`config.mk`:
```
export PLATFORM = ihp-sg13g2
export DESIGN_NAME = ifft8
export DESIGN_NICKNAME = d
export VERILOG_FILES = /design/src/rtl/ifft8.sv
export SDC_FILE = /design/constraint.sdc
export NUM_CORES = 2
export LEC_CHECK = 0
export ABC_AREA = 1
export BUFFER_PORTS_ARGS = -buffer_cell sg13g2_buf_2
export CORE_MARGIN = 22
export CORE_UTILIZATION = 40
export CTS_BUF_LIST = sg13g2_buf_8
export CTS_CLUSTER_DIAMETER = 150
export DETAILED_ROUTE_END_ITERATION = 8
export PLACE_DENSITY = 0.67
export SLEW_MARGIN = 10
export SYNTH_ARGS = -nofsm -noshare
export SYNTH_HDL_FRONTEND = slang
export SYNTH_SLANG_ARGS = --single-unit
```
`constraint.sdc`:
```
create_clock -name clk -period 7.3 [get_ports clk]
set_clock_uncertainty 0.05 [all_clocks]
set_input_delay 0.73 -clock clk [delete_from_list [all_inputs] [get_ports clk]]
set_output_delay 0.73 -clock clk [all_outputs]
set_load 0.005 [all_outputs]
```
`src/rtl/ifft8.sv`:
```
// 8-point radix-2 DIT inverse FFT with a single shared complex butterfly.
// Bins load bit-reversed; each stage halves, so results come out scaled by 1/8.
module ifft8 #(
  parameter int unsigned DW = 16,
  parameter int unsigned TW = 16
) (
  input  logic                 clk,
  input  logic                 rst,
  input  logic                 write,
  input  logic                 start,
  input  logic signed [DW-1:0] input0_real,
  input  logic signed [DW-1:0] input1_real,
  input  logic signed [DW-1:0] input2_real,
  input  logic signed [DW-1:0] input3_real,
  input  logic signed [DW-1:0] input4_real,
  input  logic signed [DW-1:0] input5_real,
  input  logic signed [DW-1:0] input6_real,
  input  logic signed [DW-1:0] input7_real,
  input  logic signed [DW-1:0] input0_imag,
  input  logic signed [DW-1:0] input1_imag,
  input  logic signed [DW-1:0] input2_imag,
  input  logic signed [DW-1:0] input3_imag,
  input  logic signed [DW-1:0] input4_imag,
  input  logic signed [DW-1:0] input5_imag,
  input  logic signed [DW-1:0] input6_imag,
  input  logic signed [DW-1:0] input7_imag,
  output logic signed [DW-1:0] output0_real,
  output logic signed [DW-1:0] output1_real,
  output logic signed [DW-1:0] output2_real,
  output logic signed [DW-1:0] output3_real,
  output logic signed [DW-1:0] output4_real,
  output logic signed [DW-1:0] output5_real,
  output logic signed [DW-1:0] output6_real,
  output logic signed [DW-1:0] output7_real,
  output logic signed [DW-1:0] output0_imag,
  output logic signed [DW-1:0] output1_imag,
  output logic signed [DW-1:0] output2_imag,
  output logic signed [DW-1:0] output3_imag,
  output logic signed [DW-1:0] output4_imag,
  output logic signed [DW-1:0] output5_imag,
  output logic signed [DW-1:0] output6_imag,
  output logic signed [DW-1:0] output7_imag,
  output logic                 ready
);

  localparam int unsigned PW   = DW + TW;
  localparam int unsigned SW   = PW + 1;
  localparam int unsigned AW   = DW + 2;
  localparam int unsigned FRAC = TW - 2;

  localparam logic signed [TW-1:0] TW_ONE  = TW'(16384);
  localparam logic signed [TW-1:0] TW_C45  = TW'(11585);
  localparam logic signed [SW-1:0] RND     = SW'(1 << (FRAC - 1));
  localparam logic signed [AW-1:0] SAT_MAX = AW'((1 << (DW - 1)) - 1);
  localparam logic signed [AW-1:0] SAT_MIN = ~SAT_MAX;

  typedef enum logic [1:0] {IDLE, RUN, DONE} state_e;

  state_e               state_q, state_d;
  logic                 start_q;
  logic [1:0]           stage_q, stage_d;
  logic [1:0]           bfly_q, bfly_d;
  logic                 ready_q, ready_d;
  logic signed [DW-1:0] wr_q [8];
  logic signed [DW-1:0] wi_q [8];
  logic signed [DW-1:0] wr_d [8];
  logic signed [DW-1:0] wi_d [8];
  logic signed [DW-1:0] or_q [8];
  logic signed [DW-1:0] oi_q [8];
  logic signed [DW-1:0] or_d [8];
  logic signed [DW-1:0] oi_d [8];
  logic signed [DW-1:0] in_r_c [8];
  logic signed [DW-1:0] in_i_c [8];

  logic                 start_edge_c, load_c, go_c;
  logic [2:0]           a_idx_c, b_idx_c;
  logic [1:0]           tw_idx_c;
  logic signed [TW-1:0] tw_r_c, tw_i_c;
  logic signed [DW-1:0] a_r_c, a_i_c, b_r_c, b_i_c;
  logic signed [PW-1:0] p_rr_c, p_ii_c, p_ri_c, p_ir_c;
  logic signed [SW-1:0] sum_r_c, sum_i_c;
  logic signed [AW-1:0] t_r_c, t_i_c, ap_r_c, ap_i_c, am_r_c, am_i_c;
  logic signed [DW-1:0] na_r_c, na_i_c, nb_r_c, nb_i_c;

  function automatic logic [2:0] bitrev3(input logic [2:0] x);
    return {x[0], x[1], x[2]};
  endfunction

  function automatic logic signed [DW-1:0] sat(input logic signed [AW-1:0] x);
    if (x > SAT_MAX)      return DW'(SAT_MAX);
    else if (x < SAT_MIN) return DW'(SAT_MIN);
    else                  return DW'(x);
  endfunction

  assign in_r_c = '{input0_real, input1_real, input2_real, input3_real,
                    input4_real, input5_real, input6_real, input7_real};
  assign in_i_c = '{input0_imag, input1_imag, input2_imag, input3_imag,
                    input4_imag, input5_imag, input6_imag, input7_imag};

  assign start_edge_c = start & ~start_q;
  assign load_c       = write && (state_q != RUN);
  assign go_c         = start_edge_c && !write && (state_q != RUN);

  // Butterfly pair addresses and twiddle index for the current stage/butterfly
  always_comb begin
    a_idx_c  = '0;
    tw_idx_c = '0;
    case (stage_q)
      2'd0: a_idx_c = {bfly_q, 1'b0};
      2'd1: begin
        a_idx_c  = {bfly_q[1], 1'b0, bfly_q[0]};
        tw_idx_c = {bfly_q[0], 1'b0};
      end
      2'd2: begin
        a_idx_c  = {1'b0, bfly_q};
        tw_idx_c = bfly_q;
      end
      default: ;
    endcase
  end

  assign b_idx_c = a_idx_c | (3'd1 << stage_q);

  // Conjugate (inverse-direction) twiddles, Q2.14
  always_comb begin
    tw_r_c = TW_ONE;
    tw_i_c = '0;
    case (tw_idx_c)
      2'd1: begin tw_r_c = TW_C45;  tw_i_c = TW_C45; end
      2'd2: begin tw_r_c = '0;      tw_i_c = TW_ONE; end
      2'd3: begin tw_r_c = -TW_C45; tw_i_c = TW_C45; end
      default: ;
    endcase
  end

  assign a_r_c  = wr_q[a_idx_c];
  assign a_i_c  = wi_q[a_idx_c];
  assign b_r_c  = wr_q[b_idx_c];
  assign b_i_c  = wi_q[b_idx_c];
  assign p_rr_c = PW'(tw_r_c) * PW'(b_r_c);
  assign p_ii_c = PW'(tw_i_c) * PW'(b_i_c);
  assign p_ri_c = PW'(tw_r_c) * PW'(b_i_c);
  assign p_ir_c = PW'(tw_i_c) * PW'(b_r_c);
  assign sum_r_c = SW'(p_rr_c) - SW'(p_ii_c) + RND;
  assign sum_i_c = SW'(p_ri_c) + SW'(p_ir_c) + RND;
  assign t_r_c  = AW'(sum_r_c >>> FRAC);
  assign t_i_c  = AW'(sum_i_c >>> FRAC);
  assign ap_r_c = AW'(a_r_c) + t_r_c;
  assign ap_i_c = AW'(a_i_c) + t_i_c;
  assign am_r_c = AW'(a_r_c) - t_r_c;
  assign am_i_c = AW'(a_i_c) - t_i_c;
  assign na_r_c = sat(ap_r_c >>> 1);
  assign na_i_c = sat(ap_i_c >>> 1);
  assign nb_r_c = sat(am_r_c >>> 1);
  assign nb_i_c = sat(am_i_c >>> 1);

  always_ff @(posedge clk or negedge rst) begin
    if (!rst) state_q <= IDLE;
    else      state_q <= state_d;
  end

  always_comb begin
    state_d = state_q;
    case (state_q)
      IDLE, DONE: begin
        if (load_c)    state_d = IDLE;
        else if (go_c) state_d = RUN;
      end
      RUN:     if (stage_q == 2'd3) state_d = DONE;
      default: state_d = IDLE;
    endcase
  end

  // Working-RAM, counter and output-register next values
  always_comb begin
    wr_d    = wr_q;
    wi_d    = wi_q;
    or_d    = or_q;
    oi_d    = oi_q;
    ready_d = ready_q;
    stage_d = stage_q;
    bfly_d  = bfly_q;
    if (load_c) begin
      for (int i = 0; i < 8; i++) begin
        wr_d[i] = in_r_c[bitrev3(3'(i))];
        wi_d[i] = in_i_c[bitrev3(3'(i))];
      end
      ready_d = 1'b0;
    end else if (go_c) begin
      stage_d = '0;
      bfly_d  = '0;
      ready_d = 1'b0;
    end else if (state_q == RUN) begin
      if (stage_q == 2'd3) begin
        or_d    = wr_q;
        oi_d    = wi_q;
        ready_d = 1'b1;
      end else begin
        for (int i = 0; i < 8; i++) begin
          if (3'(i) == a_idx_c) begin
            wr_d[i] = na_r_c;
            wi_d[i] = na_i_c;
          end
          if (3'(i) == b_idx_c) begin
            wr_d[i] = nb_r_c;
            wi_d[i] = nb_i_c;
          end
        end
        bfly_d = bfly_q + 2'd1;
        if (bfly_q == 2'd3) stage_d = stage_q + 2'd1;
      end
    end
  end

  always_ff @(posedge clk or negedge rst) begin
    if (!rst) begin
      start_q <= 1'b0;
      stage_q <= '0;
      bfly_q  <= '0;
      ready_q <= 1'b0;
      for (int i = 0; i < 8; i++) begin
        wr_q[i] <= '0;
        wi_q[i] <= '0;
        or_q[i] <= '0;
        oi_q[i] <= '0;
      end
    end else begin
      start_q <= start;
      stage_q <= stage_d;
      bfly_q  <= bfly_d;
      ready_q <= ready_d;
      wr_q    <= wr_d;
      wi_q    <= wi_d;
      or_q    <= or_d;
      oi_q    <= oi_d;
    end
  end

  assign ready        = ready_q;
  assign output0_real = or_q[0];
  assign output1_real = or_q[1];
  assign output2_real = or_q[2];
  assign output3_real = or_q[3];
  assign output4_real = or_q[4];
  assign output5_real = or_q[5];
  assign output6_real = or_q[6];
  assign output7_real = or_q[7];
  assign output0_imag = oi_q[0];
  assign output1_imag = oi_q[1];
  assign output2_imag = oi_q[2];
  assign output3_imag = oi_q[3];
  assign output4_imag = oi_q[4];
  assign output5_imag = oi_q[5];
  assign output6_imag = oi_q[6];
  assign output7_imag = oi_q[7];

endmodule

```
==> summary.md <==
| Metric | Value |
|---|---|
| Status | `complete, but fails checks` |
| Failing checks | `max-fanout violations` |
| IO Pins | `just over 500` |
| Achievable frequency | `~140 MHz` |
| Slowest stage delay, CP | `0.26 ns` |
| Clock transition at path regs | `~0.040 ns` |
| HPWL after detailed placement | `between 200 and 300 mm` |
| Well-Tap Cells | `0` |
| CP Launch Point | `stage_q[0]` |
| IO Port Bufs | `516` |
| Core area | `289,000 µm²` |
| DR iter-0 viols | `approximately 5,700` |
| Layout cell share with drive strength beyond 1 | `0.191` |
| Routed len/inst | `33.4 µm` |
| Worst Tran Pin Value | `0.622 ns` |
| Hold WC Path Type | `reg -> reg` |
| Vias in the first global route | `61,800` |
| Avg Inst Size Synth | `12.4 µm²` |
| Hold_buf cts | `0` |
| Final Slew Violations | `0` |
| Post-layout minimum cycle time | `6.92 ns` |
| Routed vias/inst | `6.45` |
| Clk sinks | `520` |
| Seq cells post-synth | `520` |
| Slowest cell on crit path | `nand2_1` |
| Crit path kind | `reg -> reg` |
| Worst Setup End Kind | `flip-flop` |
| Final ANT Viol Nets | `0` |
| Area Growth Syn to Fin | `2.94%` |
| Reg2reg setup slack | `0.38 ns` |
| Cts bufs inserted | `84` |
| Final core occ | `0.414` |
| Syn Inst Count | `9,379` |
| Placed inst area | `about 110,000 µm²` |
| Inserted Diodes | `0` |
| Crit path DAT | `7.13 ns` |
| FF-to-FF End | `wr_q[40]` |
| Worst skew pair latency | `0.41 ns` |
| Register area share after synthesis | `0.220` |
| Vias after detailed routing | `approximately 67,000` |
| Antenna violations before repair | `0` |
| Post-synthesis cell area | `116,000 µm²` |
| Reg2Reg Launch Point | `stage_q[0]` |
| Most used DFF post-synth | `dfrbpq_1` |
| Die X-Extent | `roughly 580 µm` |
| Largest net degree at the start of global routing | `17` |
| First-pass GRT wire length | `486 mm` |
| Final net count | `10,700` |
| Final Setup Violations | `0` |
| Hold Violations, Final | `0` |
| GRT Residual Overflow | `0` |
| Fin crit share | `0.948` |
| Die span in y | `583 µm` |
| Die area | `around 340,000 µm²` |
| Unique masters post-synth | `36` |
| Max-fanout violation count | `1` |
| FF-to-FF path depth | `70` |
| CP endpoint | `wr_q[40]` |
| Detailed Route WL | `348 mm` |
| Syn nets | `9,639` |
| Site row count | `142` |
| Total track usage | `0.126` |
| Relative slew margins | `0.752` |
| DRC Markers | `0` |
| Req. time, crit path | `7.51 ns` |
| CTS Buffer Depth | `3` |
| Final instance area | `119,000 µm²` |
| Warnings, synthesis | `1` |
| DR pass1 iterations | `5` |
| CTS tree | `built` |
| Initial Utilization | `0.402` |
| Regs by FF count | `wi_q x128, wr_q x128` |
| Max-Cap Viols | `0` |
| Worst-path fanout max | `8` |
| H-Tree Depth | `4` |
| Final Wtd Congestion | `0.646` |
| RSZ-0062 raised after global routing | `true` |
| Clk root buf | `buf_8` |
| Fillers | `roughly 19,000` |
| Critical Path Start Type | `flip-flop` |
[stage by stage]
stage / instances / hold slack (ns) / setup WS, ns / TNS [ns]
after CTS: 10000 / 0.240 / -0.000633 / -0.000633
final: 10400 / 0.236 / 0.380 / 0
after detailed placement: 9928 / 0.230 / -0.201 / -17.13
after floorplan: 9379 / 0.220 / 0.983 / 0
after global routing: 10400 / 0.252 / -0.158 / -16.19
after global placement: 9928 / 0.228 / 0.0220 / 0
[cells in the mapped netlist (25+ instances only)]
cell type  number  area, µm²
and2_1        147       1330
nor3_1         25        227
nand2b_1      143       1300
nor2_2        172       1870
mux2_1        130       2360
nor2b_1       153       1390
inv_2          70        508
xor2_1        404       5860
inv_1         709       3860
nand2_2       563       6130
buf_8         164       3870
nor2_1       1006       7300
a21o_1        138       1750
nand3b_1       28        356
buf_2         124       1120
buf_1         282       2050
nand2_1      1462      10600
buf_16        140       6350
a22oi_1       110       1190
xnor2_1       598       8680
a21oi_2        99       1440
nand3_1       714       6480
o21ai_1       491       4450
dfrbpq_1      520      25500
a21oi_1       753       6830
buf_4         111       1610
[placed cells by master (no fill, tap or decap), types with 2 or more instances in the layout]
| master | instances |
|---|---|
| buf_1 | 1017 |
| nand3_1 | 714 |
| nor2b_1 | 146 |
| a22oi_1 | 110 |
| nor3_2 | 8 |
| a221oi_1 | 23 |
| inv_8 | 11 |
| nand2b_2 | 20 |
| a21oi_2 | 120 |
| nor2_2 | 210 |
| xor2_1 | 404 |
| mux2_1 | 130 |
| nand3b_1 | 28 |
| buf_2 | 614 |
| nor2b_2 | 17 |
| buf_8 | 156 |
| a21oi_1 | 732 |
| nand4_1 | 15 |
| inv_1 | 699 |
| a21o_1 | 138 |
| nor3_1 | 19 |
| dfrbpq_2 | 2 |
| nand2b_1 | 140 |
| nor2_1 | 968 |
| buf_4 | 92 |
| dfrbpq_1 | 518 |
| nand2_2 | 636 |
| inv_4 | 27 |
| or2_1 | 7 |
| o21ai_1 | 491 |
| inv_2 | 78 |
| xnor2_1 | 598 |
| and2_1 | 147 |
| nand2_1 | 1389 |
[metal layers]
| metal | part of all wire | vias to the layer above | track usage | routed length [µm] |
|---|---|---|---|---|
| Metal1 | - | 32100 | - | - |
| Metal2 | 0.44 | 30900 | 0.279 | 152000 |
| Metal3 | 0.46 | 3947 | 0.215 | 160000 |
| Metal4 | 0.098 | 284 | 0.0149 | 34000 |
| Metal5 | 0.0078 | - | 0.00129 | 2730 |
[cells by family after synthesis]
family,after synthesis,share of synthesized area
buf+inv,1648,0.173
simple gates,4465,0.324
compound gates,1614,0.138
flops,520,0.220
xor+xnor,1002,0.125
mux,130,0.0203
[worst min-delay path by stage]
stage,slack (ns),depth (start not counted),endpoint,startpoint
after global routing,0.25,2,output2_real[2],output2_real[2]
final,0.24,2,output0_real[5],output0_real[5]
after detailed placement,0.23,2,output3_real[2],output3_real[2]
after global placement,0.23,2,output7_real[14],output7_real[14]
after CTS,0.24,2,output3_real[2],output3_real[2]
after floorplan,0.22,2,wi_q[67],wi_q[67]
[critical path, delay by kind of cell, from the launching register on]
kind	cells	cell delay, ns
and+or+nand+nor	45	3.63
xor gates and xnor gates	2	0.33
AOI/OAI and AO/OA	7	0.78
DFF	1	0.23
buffers and inverters	16	1.73
[final cells by class]
| cell class | count | area (µm²) | share of cell area |
|---|---|---|---|
| Multi-Input combinational cell | 7211 | 71100 | 0.596 |
| Inverter | 811 | 4820 | 0.0403 |
| Clock buffer | 97 | 2290 | 0.0192 |
| Timing Repair Buffer | 1782 | 15700 | 0.131 |
| Sequential cell | 520 | 25500 | 0.213 |
| Clock inverter | 4 | 45.4 | 0.000380 |
[repair_timing]
item                                    CTS  global route
gates cloned                              0             0
endpoints found under the setup margin  251           256
setup buffers                            11           387
gates resized for setup                  13           270
pin swaps                                 7           265
Power is not shown: default switching activity piles up to over one toggle a cycle in this logic, so the estimate is an artifact.
